[config.mk]
export PLATFORM = ihp-sg13g2
export DESIGN_NAME = cmd_issuer
export DESIGN_NICKNAME = d
export VERILOG_FILES = /design/src/rtl/cmd_issuer_pkg.sv /design/src/rtl/cmd_issuer_fifo.sv /design/src/rtl/cmd_issuer.sv
export SDC_FILE = /design/constraint.sdc
export NUM_CORES = 1
export LEC_CHECK = 0
export ABC_AREA = 0
export BUFFER_PORTS_ARGS = -buffer_cell sg13g2_buf_2
export CORE_MARGIN = 25
export CORE_UTILIZATION = 51
export CTS_CLUSTER_DIAMETER = 100
export DETAILED_ROUTE_END_ITERATION = 8
export PLACE_DENSITY = 0.87
export SLEW_MARGIN = 15
export SYNTH_ARGS = -nofsm -noshare
export SYNTH_HDL_FRONTEND = slang
export SYNTH_SLANG_ARGS = --single-unit
[constraint.sdc]
create_clock -name clk -period 2.1 [get_ports clk]
set_clock_uncertainty 0.1 [all_clocks]
set_input_delay 0.42 -clock clk [delete_from_list [all_inputs] [get_ports clk]]
set_output_delay 0.42 -clock clk [all_outputs]
set_load 0.005 [all_outputs]
[src/rtl/cmd_issuer_pkg.sv]
// Shared opcode and request definitions for the Life core command issuer.
// The core decodes only the low two opcode bits. Bit 2 is carried through unchanged.
package cmd_issuer_pkg;

  typedef enum logic [1:0] {
    CMD_IDLE      = 2'd0,
    CMD_SOLVE     = 2'd1,
    CMD_READ_CELL = 2'd2,
    CMD_SEED      = 2'd3
  } opcode_e;

  // Read-cell argument layout: column in [19:10], row in [9:0].
  typedef struct packed {
    logic [11:0] rsvd;
    logic [9:0]  column;
    logic [9:0]  row;
  } cell_arg_t;

  typedef struct packed {
    logic [2:0]  cmd;
    logic [31:0] arg0;
  } req_t;

  function automatic logic is_read_cell(input logic [2:0] op);
    return op[1:0] == CMD_READ_CELL;
  endfunction

endpackage

[src/rtl/cmd_issuer_fifo.sv]
// Request FIFO for cmd_issuer: synchronous, power-of-two depth, combinational head.
// A push is dropped when the FIFO is full. A pop is dropped when it is empty.
module cmd_fifo #(
  parameter int unsigned WIDTH = 35,
  parameter int unsigned DEPTH = 4
) (
  input  logic             i_clk,
  input  logic             i_rst,
  input  logic             i_push,
  input  logic [WIDTH-1:0] i_data,
  input  logic             i_pop,
  output logic [WIDTH-1:0] o_head,
  output logic             o_full,
  output logic             o_empty
);

  localparam int unsigned AW = $clog2(DEPTH);

  logic [WIDTH-1:0] r_mem [DEPTH];
  logic [AW-1:0]    r_wr_ptr;
  logic [AW-1:0]    r_rd_ptr;
  logic [AW:0]      r_count;
  logic             w_do_push;
  logic             w_do_pop;

  assign o_full    = (r_count == (AW+1)'(DEPTH));
  assign o_empty   = (r_count == '0);
  assign w_do_push = i_push && !o_full;
  assign w_do_pop  = i_pop && !o_empty;
  assign o_head    = r_mem[r_rd_ptr];

  always_ff @(posedge i_clk or posedge i_rst) begin
    if (i_rst) begin
      r_wr_ptr <= '0;
      r_rd_ptr <= '0;
      r_count  <= '0;
    end else begin
      if (w_do_push) r_wr_ptr <= r_wr_ptr + 1'b1;
      if (w_do_pop)  r_rd_ptr <= r_rd_ptr + 1'b1;
      case ({w_do_push, w_do_pop})
        2'b10:   r_count <= r_count + 1'b1;
        2'b01:   r_count <= r_count - 1'b1;
        default: r_count <= r_count;
      endcase
    end
  end

  always_ff @(posedge i_clk) begin
    if (w_do_push) r_mem[r_wr_ptr] <= i_data;
  end

endmodule

[src/rtl/cmd_issuer.sv]
// Host-side initiator for the Life core control port: queues requests and issues one at a time.
// Optional watchdog on WAIT_DONE is enabled with `define CMD_ISSUER_TIMEOUT_EN (TIMEOUT_CYCLES >= 2).
module cmd_issuer
  import cmd_issuer_pkg::*;
#(
  parameter int unsigned FIFO_DEPTH     = 4,
  parameter int unsigned TIMEOUT_CYCLES = 1048576
) (
  input  logic        clk,
  input  logic        reset,
  input  logic        req_valid,
  output logic        req_ready,
  input  logic [2:0]  req_cmd,
  input  logic [31:0] req_arg0,
  output logic        rsp_valid,
  input  logic        rsp_ready,
  output logic [31:0] rsp_data,
  output logic        rsp_error,
  output logic [2:0]  cmd,
  output logic [31:0] cmd_arg0,
  output logic        cmd_valid,
  input  logic        cmd_ready,
  input  logic [31:0] cmd_res
);

  localparam logic [2:0] S_IDLE      = 3'd0;
  localparam logic [2:0] S_ISSUE     = 3'd1;
  localparam logic [2:0] S_SETTLE    = 3'd2;
  localparam logic [2:0] S_WAIT_DONE = 3'd3;
  localparam logic [2:0] S_RESPOND   = 3'd4;

  logic [2:0]  r_state;
  logic [2:0]  r_cmd;
  logic [31:0] r_arg0;
  logic        r_rsp_valid;
  logic [31:0] r_rsp_data;
  logic        w_full;
  logic        w_empty;
  logic        w_pop;
  req_t        w_head;
  logic        w_timeout;

  assign w_pop     = (r_state == S_IDLE) && !w_empty;
  assign req_ready = !w_full;
  assign cmd       = r_cmd;
  assign cmd_arg0  = r_arg0;
  assign cmd_valid = (r_state == S_ISSUE) && cmd_ready;
  assign rsp_valid = r_rsp_valid;
  assign rsp_data  = r_rsp_data;

  cmd_fifo #(
    .WIDTH ($bits(req_t)),
    .DEPTH (FIFO_DEPTH)
  ) u_fifo (
    .i_clk   (clk),
    .i_rst   (reset),
    .i_push  (req_valid),
    .i_data  ({req_cmd, req_arg0}),
    .i_pop   (w_pop),
    .o_head  (w_head),
    .o_full  (w_full),
    .o_empty (w_empty)
  );

`ifdef CMD_ISSUER_TIMEOUT_EN
  localparam int unsigned       TO_W    = (TIMEOUT_CYCLES > 2) ? $clog2(TIMEOUT_CYCLES) : 1;
  localparam logic [TO_W-1:0]   TO_LAST = TO_W'(TIMEOUT_CYCLES - 2);

  logic [TO_W-1:0] r_to_cnt;
  logic            r_rsp_error;

  // The counter is checked one step early so that RESPOND lands exactly TIMEOUT_CYCLES after SETTLE.
  assign w_timeout = (r_state == S_WAIT_DONE) && (r_to_cnt == TO_LAST);
  assign rsp_error = r_rsp_error;

  always_ff @(posedge clk or posedge reset) begin
    if (reset) begin
      r_to_cnt    <= '0;
      r_rsp_error <= 1'b0;
    end else begin
      if (r_state == S_ISSUE && cmd_ready) r_to_cnt <= '0;
      else if (r_state == S_WAIT_DONE)     r_to_cnt <= r_to_cnt + 1'b1;
      if (r_state == S_WAIT_DONE) begin
        if (cmd_ready)      r_rsp_error <= 1'b0;
        else if (w_timeout) r_rsp_error <= 1'b1;
      end else if (r_state == S_RESPOND && rsp_ready) begin
        r_rsp_error <= 1'b0;
      end
    end
  end
`else
  logic w_unused_timeout;
  assign w_unused_timeout = (TIMEOUT_CYCLES == 0);
  assign w_timeout        = 1'b0;
  assign rsp_error        = 1'b0;
`endif

  // cmd/cmd_arg0 are loaded only in IDLE, so they stay put from ISSUE until RESPOND exits.
  always_ff @(posedge clk or posedge reset) begin
    if (reset) begin
      r_state     <= S_IDLE;
      r_cmd       <= '0;
      r_arg0      <= '0;
      r_rsp_valid <= 1'b0;
      r_rsp_data  <= '0;
    end else begin
      case (r_state)
        S_IDLE: begin
          if (!w_empty) begin
            r_cmd   <= w_head.cmd;
            r_arg0  <= w_head.arg0;
            r_state <= S_ISSUE;
          end
        end
        S_ISSUE: begin
          if (cmd_ready) r_state <= S_SETTLE;
        end
        S_SETTLE: r_state <= S_WAIT_DONE;
        S_WAIT_DONE: begin
          if (cmd_ready) begin
            r_rsp_data  <= is_read_cell(r_cmd) ? cmd_res : '0;
            r_rsp_valid <= 1'b1;
            r_state     <= S_RESPOND;
          end else if (w_timeout) begin
            r_rsp_data  <= '0;
            r_rsp_valid <= 1'b1;
            r_state     <= S_RESPOND;
          end
        end
        S_RESPOND: begin
          if (rsp_ready) begin
            r_rsp_valid <= 1'b0;
            r_state     <= S_IDLE;
          end
        end
        default: r_state <= S_IDLE;
      endcase
    end
  end

endmodule

* After elaboration in Yosys (flattened, before gate mapping)
Memory sizes are Yosys's and may differ from the RTL's. A register that Yosys moved wholly into a read port is not among the register bits. Index checks and enable logic that the tools add are counted.
Operators by class: add/sub/neg operators 4, equal/unequal tests 12, multiplexer cells 13, bitwise logic cells 1, reductions and logical operators 14
Operators with widths (number):
- $mux W32 | 2
- $pmux W3 S5 | 1
- $mux W3 | 4
- $ne A2 B2 Y1 const B | 4
- $eq A3 B2 Y1 const B | 2
- $eq A3 B3 Y1 const B | 2
- $logic_not A3 Y1 | 2
- $pmux W3 S2 | 1
- $add A2 B1 Y2 const B | 2
- $eq A2 B2 Y1 const B | 2
- $logic_and A1 B1 Y1 | 4
- $mux W1 | 4
- $reduce_and A2 Y1 | 2
- $reduce_and A4 Y1 | 1
- $reduce_bool A2 Y1 | 2
- $add A3 B1 Y3 const B | 1
- $eq A3 B1 Y1 const B | 1
- $reduce_and A3 Y1 | 1
- $sub A3 B1 Y3 const B | 1
- $eq A2 B1 Y1 const B | 1
- $logic_not A1 Y1 | 2
- $pmux W1 S2 | 1
- $not A1 Y1 | 1
Storage, ports and cells: register bits 43, RAM bits 140, input port bits 72, output and inout bits 71, logic and storage cells 51, memories kept 1
Memory list:
- u_fifo.r_mem | depth 4, bits a word 35, read ports 1, clocked after memory_dff 1, wr ports 1, line cmd_issuer_fifo.sv:19 | logic [WIDTH-1:0] r_mem [DEPTH];

* Longest topological paths before layout
Gate-level depths: netlist of the first run.
word-level depth 6, mapped depth 7, mapped depth without buffers 4

* Hierarchy
From an unflattened synthesis of the first run, not the netlist that was laid out.
Second synthesis, totals: cells, all modules 593, area, all modules 17777.5 um^2
Modules (own cells, without submodules):
- cmd_fifo | instances 1, cells each 391, area an instance 12243.6 um^2, sequential area each 7201.4 um^2
- cmd_issuer | instances 1, cells each 202, area an instance 5533.9 um^2, sequential area each 3478.2 um^2

* Worst setup path before layout of the first run
No wires, ideal clock.
kind input to register, start input req_valid, end memory u_fifo.r_mem[3][10], setup time 122 ps, arrival 1052 ps, required time 1878 ps, setup slack 826 ps, stages on the path 6, buffers on the path 2, cell sequence inv_1 a21oi_2 and3_1 buf_8 buf_16 mux2_1
Between the ends: longest elaborated chain between the ends 3
Ends and longest elaborated chain:
- start: declaration | line cmd_issuer.sv:11 | input logic req_valid,
- $logic_and A1 B1 Y1 | line cmd_issuer_fifo.sv:28 | assign w_do_push = i_push && !o_full;
- $mux W1 | line cmd_issuer_fifo.sv:49 | if (w_do_push) r_mem[r_wr_ptr] <= i_data;
- $mux W1 (not written as such) | line cmd_issuer_fifo.sv:49
- end: declaration | line cmd_issuer_fifo.sv:19
Every way passes these cells.

* Final worst setup path of the first run
start register u_fifo.r_count[0], end memory u_fifo.r_mem[2][11]
Between the ends: longest elaborated chain between the ends 5
Ends and longest elaborated chain:
- start: declaration | line cmd_issuer_fifo.sv:22 | logic [AW:0] r_count;
- start signal: assignment | line cmd_issuer_fifo.sv:41 | 2'b10: r_count <= r_count + 1'b1;
- start signal: assignment | line cmd_issuer_fifo.sv:42 | 2'b01: r_count <= r_count - 1'b1;
- start signal: assignment | line cmd_issuer_fifo.sv:43 | default: r_count <= r_count;
- $eq A3 B3 Y1 | line cmd_issuer_fifo.sv:26 | assign o_full = (r_count == (AW+1)'(DEPTH));
- $logic_not A1 Y1 | line cmd_issuer_fifo.sv:28
- $logic_and A1 B1 Y1 | line cmd_issuer_fifo.sv:28
- $mux W1 | line cmd_issuer_fifo.sv:49
- $mux W1 (not written as such) | line cmd_issuer_fifo.sv:49
Every way passes these cells.

==> results.yml, run 1 <==
power_and_ir_drop:
  peakVddDrop_v: 0.0161
  leakage_nw: 958
  pwr_density_cell_nw_per_um2: 808
  total_power_mw: 16.9
drt:
  dr_total_vias: 5556
  via_per_inst: 5.70
  dr.pass1.iters: 4
  drt_iter0_markers: 298
  wl_per_cell_microns: 30.2
  antenna_left: 0
  drc: 0
  wl_microns: 29500
floorplan:
  placeableCoreArea_sq_um: 33500
  fp.dieArea_sq_um: 55400
  initial_core_util: 0.522
  tap_cells: 0
  ioPinCount: 143
  die_x_microns: 235
  die_height_microns: 235
  fp-row-count: 48
global_route:
  grt_start_max_net_pins: 9
  grt.total_usage: 0.0693
  grt_pass1_wl_microns: 44200
  antenna_found_initial: 0
  grt_overflow: 0
  grt_pass1_vias: 6150
setup_path:
  cp.arrival_ns: 1.71
  cp_max_fo: 8
  slowest_stage: "nand3b_1"
  endpoint_kind: "flip-flop"
  path_cells: "buf_1 -> nor2_2 -> a21oi_2 -> nand3b_1 -> buf_2 -> mux2_1"
  cp.required_ns: 2.18
  reg2regPathDepth: 6
  slowest_delay_ns: 0.43
  worst-path-stages: 6
  crit_family: "simple AND/OR/NAND/NOR gates"
  critPathBufInv: 2
  start_kind: "flip-flop"
  crit_type: "flip-flop to flip-flop"
placement:
  numPortBuffers: 141
  dp_hpwl_microns: 22600
  finalWeightedCongestion: 0.593
cells_and_area:
  syn2layout_area_growth_pct: 19.2
  n_antenna_cell: 0
  fillers: 1513
  nets: 1047
  drive_above_1_share: 0.205
clock_tree:
  cts_resized: 0
  cts_tree: "done"
  clk_pin_slew_worst_paths_ns: 0.03
  ctsHoldBuffers: 0
  cts.path.max_buffers: 3
  htreeDepth: 2
  cts_sinks: 218
  cts_root_buf: "buf_8"
  post-cts-setup-buffers: 0
  clock_latency_ns: 0.30
  cts_buffers: 33
sta:
  period_needed_ns: 1.63
  hold_viol: 0
  setup_violations: 0
  drv_fanout: 0
  tns_ns: 0
  fmax_mhz: 614
  slew-limit-headroom: 0.821
  worst-slew-pin-transition_ns: 0.449
  slew_violations: 0
  fin_crit_sh: 0.776
  rsz0062_at_grt: "no"
synth:
  yosysMostFrequentCell: "dfrbpq_1"
  syn_area_sq_um: 17500
  ys_seq_area_frac: 0.610
  syn_avg_cell_area_sq_um: 27.9
  synthTopCellsByArea: "dfrbpq_1 (61%), mux2_1 (18%), mux4_1 (7.6%)"
  ys_warn_count: 1
  synth_top_area_share: 0.610
  ys_ff_latch: 218
  syn_inst: 627
  yosys-top-cells-count: "dfrbpq_1 (218), mux2_1 (172), inv_1 (37)"
  ys_types: 31
  synth-main-ff-cell: "dfrbpq_1"
  yosysTopAreaCell: "dfrbpq_1"
flow_run:
  maxCapViolations: 0
worst_hold_path:
  hold_path.class: "input port to flip-flop"
  hold_depth: 3
status:
  outcome: "complete, no violations"
[registers in the layout (all words and copies together), names as in the netlist]
| name | flops |
|---|---|
| cmd | 3 |
| cmd_arg0 | 32 |
| r_state | 3 |
| rsp_data | 32 |
| rsp_valid | 1 |
| u_fifo.r_count | 3 |
| u_fifo.r_mem | 140 |
| u_fifo.r_rd_ptr | 2 |
| u_fifo.r_wr_ptr | 2 |
[layout make-up]
class / count / area, sq um / area share
Timing Repair Buffer: 220 / 1900 / 0.0909
Clock buffer: 34 / 1430 / 0.0687
Tie cell: 141 / 1020 / 0.0490
Inverter: 37 / 201 / 0.00965
Sequential cell: 218 / 10700 / 0.512
Multi-Input combinational cell: 324 / 5630 / 0.270
Clock inverter: 1 / 5.44 / 0.000261
[logic make-up (layout without fill, tap and decap cells)]
group	after synthesis	in the layout	synth area share
xor+xnor	5	5	0.00414
mux	212	212	0.260
simple gates	64	64	0.0339
compound gates	43	43	0.0235
flops	218	218	0.610
other cells	2	141	0.000829
buf+inv	83	292	0.0679
[layer usage]
layer	part of all wire	wire [microns]	vias up	track usage
Metal1	-	-	3011	-
Metal2	0.51	15000	2506	0.162
Metal3	0.48	14300	39	0.120
Metal4	0.0062	183	0	0
Metal5	0	0	-	0
[worst min-delay path, stage by stage]
cell	delay, ns
buf_2	0.06
nand3_1	0.03
o21ai_1	0.04
[metrics by stage]
stage / hold slack, ns / cells / utilization / cell area, sq um / setup WS [ns]
floorplan: 0.184 / 766 / - / 18500 / 0.0176
global placement: 0.186 / 938 / 0.579 / 19400 / 0.387
detailed placement: 0.189 / 940 / 0.580 / 19400 / 0.356
CTS: 0.164 / 975 / 0.623 / 20900 / 0.473
global route: 0.161 / 975 / 0.623 / 20900 / 0.357
finish: 0.187 / 975 / 0.623 / 20900 / 0.471
[power breakdown]
part / switching, mW / total [mW] / internal (mW)
clock: 1.16 / 3.33 / 2.17
sequential: 0.758 / 9.26 / 8.50
combinational: 1.59 / 4.27 / 2.68
total: 3.50 / 16.9 / 13.4
[cells in the final DEF (no fill, tap or decap)]
master,n
buf_16,29
nor3_1,2
nand2b_1,1
xor2_1,2
tielo,1
nand3b_1,4
mux2_1,172
nand2_1,7
buf_4,3
buf_2,154
a21oi_2,1
nor3_2,2
inv_1,38
buf_8,5
buf_1,63
mux4_1,35
nor2_1,7
or3_1,1
and3_1,1
and2_1,1
dfrbpq_1,218
or2_1,1
a221oi_1,3
nor2_2,1
xnor2_1,3
o21ai_1,36
nand3_1,34
nor2b_1,2
tiehi,140
a21oi_1,3
mux2_2,5
[path summary, 6_finish.rpt]
kind                            slack (ns)         startpoint             endpoint
worst min register to register        0.20       rsp_data[19]         rsp_data[19]
worst max register to register        0.47  u_fifo.r_count[0]  u_fifo.r_mem[2][11]
max in group asynchronous             0.99              reset         cmd_arg0[31]
worst min-delay path                  0.19        cmd_res[20]         rsp_data[20]
worst max-delay path                  0.47  u_fifo.r_count[0]  u_fifo.r_mem[2][11]
min in group asynchronous             0.37              reset          rsp_data[4]
Note: power is estimated with default switching activity, not from simulation.
==> run 2: changes to the inputs <==
--- a/config.mk
+++ b/config.mk
@@ -5,13 +5,13 @@
 export SDC_FILE = /design/constraint.sdc
 export NUM_CORES = 1
 export LEC_CHECK = 0
-export ABC_AREA = 0
+export ABC_AREA = 1
 export BUFFER_PORTS_ARGS = -buffer_cell sg13g2_buf_2
 export CORE_MARGIN = 25
-export CORE_UTILIZATION = 51
+export CORE_UTILIZATION = 54
 export CTS_CLUSTER_DIAMETER = 100
 export DETAILED_ROUTE_END_ITERATION = 8
-export PLACE_DENSITY = 0.87
+export PLACE_DENSITY = 0.88
 export SLEW_MARGIN = 15
 export SYNTH_ARGS = -nofsm -noshare
 export SYNTH_HDL_FRONTEND = slang
==> constraint.sdc (replaced) <==
create_clock -name clk -period 1.55 [get_ports clk]
set_clock_uncertainty 0.1 [all_clocks]
set_input_delay 0.31 -clock clk [delete_from_list [all_inputs] [get_ports clk]]
set_output_delay 0.31 -clock clk [all_outputs]
set_load 0.005 [all_outputs]
==> run 2 against run 1 <==
Compared with the run above: maximum frequency is 13% higher; highest routed layer is now Metal5; sequential cell count stayed put; die area is 2.4% lower; register-to-register slack worse by 0.37 ns; synthesized area is 2.7% higher; combinational power is 34% higher; first-iteration DRC count is 58% higher; worst hold slack worse by 0.12 ns; critical path depth is 2 higher; global-route usage is 1.4 points higher; design area is 4.6% higher; sequential power is 32% higher.
==> results.yml, run 2 <==
status:
  outcome: "complete, no violations"
synth:
  ys_ff_latch: 218
  yosysMostFrequentCell: "o21ai_1"
  yosys-top-cells-count: "o21ai_1 (315), dfrbpq_1 (218), nand2_1 (189)"
  ys_warn_count: 1
  ys_seq_area_frac: 0.594
  ys_types: 22
  syn_avg_cell_area_sq_um: 16.5
  syn_area_sq_um: 18000
  synthTopCellsByArea: "dfrbpq_1 (59%), o21ai_1 (16%), nand2_1 (7.6%)"
  synth-main-ff-cell: "dfrbpq_1"
  syn_inst: 1087
  synth_top_area_share: 0.594
  yosysTopAreaCell: "dfrbpq_1"
global_route:
  antenna_found_initial: 0
  grt.total_usage: 0.0832
  grt_pass1_vias: 8072
  grt_start_max_net_pins: 9
  grt_overflow: 0
  grt_pass1_wl_microns: 54000
drt:
  via_per_inst: 5.61
  drt_iter0_markers: 470
  wl_microns: 34900
  drc: 0
  dr_total_vias: 8218
  dr.pass1.iters: 4
  wl_per_cell_microns: 23.8
  antenna_left: 0
setup_path:
  crit_family: "simple AND/OR/NAND/NOR gates"
  crit_type: "flip-flop to flip-flop"
  cp_max_fo: 8
  ff2ff_setup_slack_ns: 0.10
  path_cells: "nor2_2 -> nand2_2 -> nand2_2 -> nor2_2 -> nand2_2 -> buf_2 -> buf_1 -> o21ai_1"
  slowest_stage: "dfrbpq_1"
  critPathBufInv: 2
  crit_path_frequent_cell: "nand2_2"
  cp.required_ns: 1.61
  endpoint_kind: "flip-flop"
  slowest_delay_ns: 0.22
  cp.arrival_ns: 1.51
  start_kind: "flip-flop"
cells_and_area:
  layout_common_cells: "o21ai_1 (315), dfrbpq_1 (218), nand2_1 (188), buf_2 (165), inv_1 (149)"
  largest-register: "u_fifo.r_mem"
  drive_above_1_share: 0.149
  fillers: 1500
  syn2layout_area_growth_pct: 21.4
  nets: 1538
  n_antenna_cell: 0
  final_common_cell: "o21ai_1"
  largest_register_ffs: 140
power_and_ir_drop:
  netSwitchingPower_mw: 5.98
  seqPwrFrac: 0.544
  leakage_nw: 807
  intPower_mw: 16.5
  clkPwrFrac: 0.200
  pwr_density_cell_nw_per_um2: 1030
  peakVddDrop_v: 0.0138
  switching_share: 0.266
  power_frac_comb: 0.256
clock_tree:
  cts_sinks: 218
  cts_tree: "done"
  htreeDepth: 2
  clk_pin_slew_worst_paths_ns: 0.03
  cts_buffers: 33
  post-cts-setup-buffers: 0
  cts.path.max_buffers: 3
  cts_root_buf: "buf_8"
  clock_latency_ns: 0.30
placement:
  dp_hpwl_microns: 26900
  finalWeightedCongestion: 0.609
  numPortBuffers: 141
sta:
  worst-slew-pin-transition_ns: 0.315
  fin_crit_sh: 0.934
  setup_violations: 0
  hold_viol: 0
  slew-limit-headroom: 0.874
  fmax_mhz: 691
  fin_hold_ws_ns: 0.0653
  rsz0062_at_grt: "no"
  tns_ns: 0
  slew_violations: 0
  period_needed_ns: 1.45
  drv_fanout: 0
floorplan:
  die_x_microns: 232
  fp-row-count: 47
  tap_cells: 0
  placeableCoreArea_sq_um: 32300
  die_height_microns: 232
  fp.dieArea_sq_um: 54100
  ioPinCount: 143
  initial_core_util: 0.556
flow_run:
  maxCapViolations: 0
worst_hold_path:
  hold_path.class: "input port to flip-flop"
==> run 2: cell count changes after synthesis, moves of 8 or more <==
cell,before,now
mux4_1,35,0
a21oi_1,3,38
nor2_1,7,44
buf_2,9,17
mux2_1,172,0
buf_8,13,22
buf_16,10,0
inv_1,37,150
buf_1,8,21
nand2_1,7,189
o21ai_1,36,315
==> run 2: stage by stage <==
stage	cell area, sq um	utilization	setup WS, ns	cells	total power [mW]
final	21800	0.675	0.103	1465	22.5
after global routing	21800	0.675	0.00235	1465	23.6
after CTS	21800	0.675	0.0931	1465	22.5
after detailed placement	20400	0.631	0.0985	1431	17.9
after global placement	20400	0.631	0.199	1431	17.6
after floorplan	19000	-	0.254	1226	15.9
==> run 2: metal layers <==
layer	GRT usage	share of wire	wire length, microns	up-vias
Metal1	-	-	-	4305
Metal5	0	0.00080	28	-
Metal3	0.134	0.45	15700	216
Metal4	0.00344	0.037	1280	5
Metal2	0.203	0.51	17900	3692
==> run 2: logic make-up (layout without fill, tap and decap cells) <==
group                  after synthesis  count (layout)  synth area share
flip-flops                         218             218             0.594
AO/OA/AOI/OAI                      354             354             0.179
XOR/XNOR                             6               6           0.00484
other                                2             141          0.000807
AND/OR/NAND/NOR                    282             282             0.119
buffers and inverters              225             464             0.103
==> run 2: repair_timing <==
item                                    4_1_cts  5_1_grt
hold buffers                                  0        0
resized for setup                             0        1
endpoints found under the setup margin        0        2
endpoints found under the hold margin         0        0
==> run 2: final cells by class <==
class	instances	area, sq um	area share
clock buffers	34	1430	0.0657
multi-input cells	642	5450	0.250
repair buffers	278	2410	0.110
flip-flops and latches	218	10700	0.489
inverters	152	833	0.0382
tie cells	141	1020	0.0469
==> run 2: power groups by stage <==
stage | combinational (mW) | sequential [mW] | clock, mW
2_1_floorplan | 3.91 | 12.0 | 0
3_3_place_gp | 5.39 | 12.2 | 0
3_5_place_dp | 5.66 | 12.3 | 0
4_1_cts | 5.76 | 12.2 | 4.53
5_1_grt | 6.49 | 12.4 | 4.72
6_report | 5.74 | 12.2 | 4.50
==> run 2: final timing paths <==
check                      depth (start not counted)                start             endpoint
max in group asynchronous                          4                reset         cmd_arg0[16]
setup reg to reg                                   8    u_fifo.r_count[0]  u_fifo.r_mem[1][15]
hold reg to reg                                    2  u_fifo.r_mem[0][22]  u_fifo.r_mem[0][22]
hold / removal                                     2            rsp_ready            rsp_valid
setup / recovery                                   8    u_fifo.r_count[0]  u_fifo.r_mem[1][15]
min in group asynchronous                          2                reset         rsp_data[25]
==> run 3: changes to the inputs <==
--- a/config.mk
+++ b/config.mk
@@ -9,6 +9,7 @@
 export BUFFER_PORTS_ARGS = -buffer_cell sg13g2_buf_2
 export CORE_MARGIN = 25
 export CORE_UTILIZATION = 54
+export CTS_BUF_LIST = sg13g2_buf_8
 export CTS_CLUSTER_DIAMETER = 100
 export DETAILED_ROUTE_END_ITERATION = 8
 export PLACE_DENSITY = 0.88
==> run 3 against run 2 <==
Compared with the run above: global-route usage fell by 0.20 points; critical path type unchanged; non-clock buffer count did not move; via count fell by 0.82%; core utilization fell by 2.0 points; sequential power barely moved; maximum frequency rose by 2.6%; wire length fell by 2.3%; register-to-register slack improved by 0.04 ns; worst setup slack improved by 0.036 ns; die area did not move; design area fell by 2.9%; critical path depth did not move.
==> results.yml, run 3 (synthesis gave the netlist of run 2 again) <==
status:
  outcome: "complete, no violations"
drt:
  wl_microns: 34100
  antenna_left: 0
  dr_total_vias: 8151
  wl_metal2_microns: 17700
  wl_per_cell_microns: 23.3
  wl_metal3_microns: 15400
  drc: 0
  dr.pass1.iters: 4
  wl_metal4_microns: 969
  via_per_inst: 5.56
  drt_iter0_markers: 424
sta:
  drv_fanout: 0
  slew_violations: 0
  tns_ns: 0
  fmax_mhz: 709
  setup_ws_ns: 0.139
  rsz0062_at_grt: "no"
  fin_crit_sh: 0.910
  worst-slew-pin-transition_ns: 0.323
  hold_viol: 0
  period_needed_ns: 1.41
  slew-limit-headroom: 0.871
  setup_violations: 0
floorplan:
  ioPinCount: 143
  fp-row-count: 47
  die_x_microns: 232
  tap_cells: 0
  fp.dieArea_sq_um: 54100
  initial_core_util: 0.556
  die_height_microns: 232
  placeableCoreArea_sq_um: 32300
clock_tree:
  cts_sinks: 218
  cts_buffers: 33
  cts_resized: 0
  clk_pin_slew_worst_paths_ns: 0.03
  post-cts-setup-buffers: 0
  cts.path.max_buffers: 3
  clock_latency_ns: 0.27
  htreeDepth: 2
  cts_tree: "done"
  ctsHoldBuffers: 0
  cts_root_buf: "buf_8"
setup_path:
  crit_type: "flip-flop to flip-flop"
  endpoint_kind: "flip-flop"
  reg2regPathDepth: 8
  cp.arrival_ns: 1.44
  cp.required_ns: 1.58
  cp_max_fo: 8
  start_kind: "flip-flop"
global_route:
  grt_pass1_wl_microns: 52700
  grt.total_usage: 0.0811
  use_metal3: 0.133
  top_usage_layer: "Metal2"
  grt_overflow: 0
  grt_pass1_vias: 8059
  grt_use_metal4: 0.00288
  grtUsagemetal2: 0.196
  antenna_found_initial: 0
  grt_start_max_net_pins: 9
power_and_ir_drop:
  leakage_nw: 822
  pwr_density_cell_nw_per_um2: 983
  peakVddDrop_v: 0.0219
placement:
  numPortBuffers: 141
  post-place-ws_ns: 0.0985
  dpl-instance-area_sq_um: 20400
  finalWeightedCongestion: 0.609
  dp_hpwl_microns: 26900
flow_run:
  maxCapViolations: 0
worst_hold_path:
  hold_path.class: "input port to flip-flop"
  hold_depth: 2
cells_and_area:
  drive_above_1_share: 0.148
  largest_register_ffs: 140
  fin_util: 0.655
  nets: 1538
  fin_area_sq_um: 21200
  n_antenna_cell: 0
  final_common_cell: "o21ai_1"
  largest-register: "u_fifo.r_mem"
  layout_common_cells: "o21ai_1 (315), dfrbpq_1 (218), nand2_1 (189), buf_2 (165), inv_1 (149)"
  syn2layout_area_growth_pct: 17.8
-- run 3: changes by cell type in the layout (fill, tap and decap cells not counted), sizes merged --
cell and delta:
inv +1, buf -1
-- run 3: layer usage --
layer,part of all wire,vias up
Metal1,-,4306
Metal2,0.52,3678
Metal3,0.45,167
Metal4,0.028,0
Metal5,0,-
-- run 3: path summary, 6_finish.rpt --
path                                     startpoint                  end  slack [ns]
worst max-delay path              u_fifo.r_count[0]  u_fifo.r_mem[3][15]        0.14
worst min-delay path                      rsp_ready            rsp_valid        0.09
worst max register to register    u_fifo.r_count[0]  u_fifo.r_mem[3][15]        0.14
worst min register to register  u_fifo.r_mem[0][29]  u_fifo.r_mem[0][29]        0.19
max in group asynchronous                     reset         cmd_arg0[14]        0.70
min in group asynchronous                     reset         rsp_data[25]        0.22
-- run 3: cell type report --
class | count | area, sq um
repair buffers | 278 | 2410
tie cells | 141 | 1020
flip-flops and latches | 218 | 10700
clock buffers | 33 | 778
fillers | 1575 | 11100
clock inverters | 1 | 18.1
multi-input cells | 642 | 5450
inverters | 152 | 833
-- run 3: worst max-delay path, cell delays in order, from the launching register on --
cell and delay [ns]:
dfrbpq_1 0.22, nor2_2 0.08, nand2_2 0.04, nand2_2 0.12, nor2_2 0.12, nand2_1 0.17
buf_4 0.14, buf_1 0.15, o21ai_1 0.12
-- run 3: through the flow --
step,hold slack [ns],total power [mW],std cells
final,0.0876,20.8,1465
after global placement,0.172,17.6,1431
after detailed placement,0.181,17.9,1431
after floorplan,0.160,15.9,1226
after CTS,0.0694,20.9,1465
after global routing,0.0505,22.0,1465
-- run 3: report_power, final --
group | internal (mW) | switching [mW] | total [mW]
clock network | 1.58 | 1.34 | 2.93
logic | 2.25 | 3.46 | 5.70
registers | 11.3 | 0.909 | 12.2
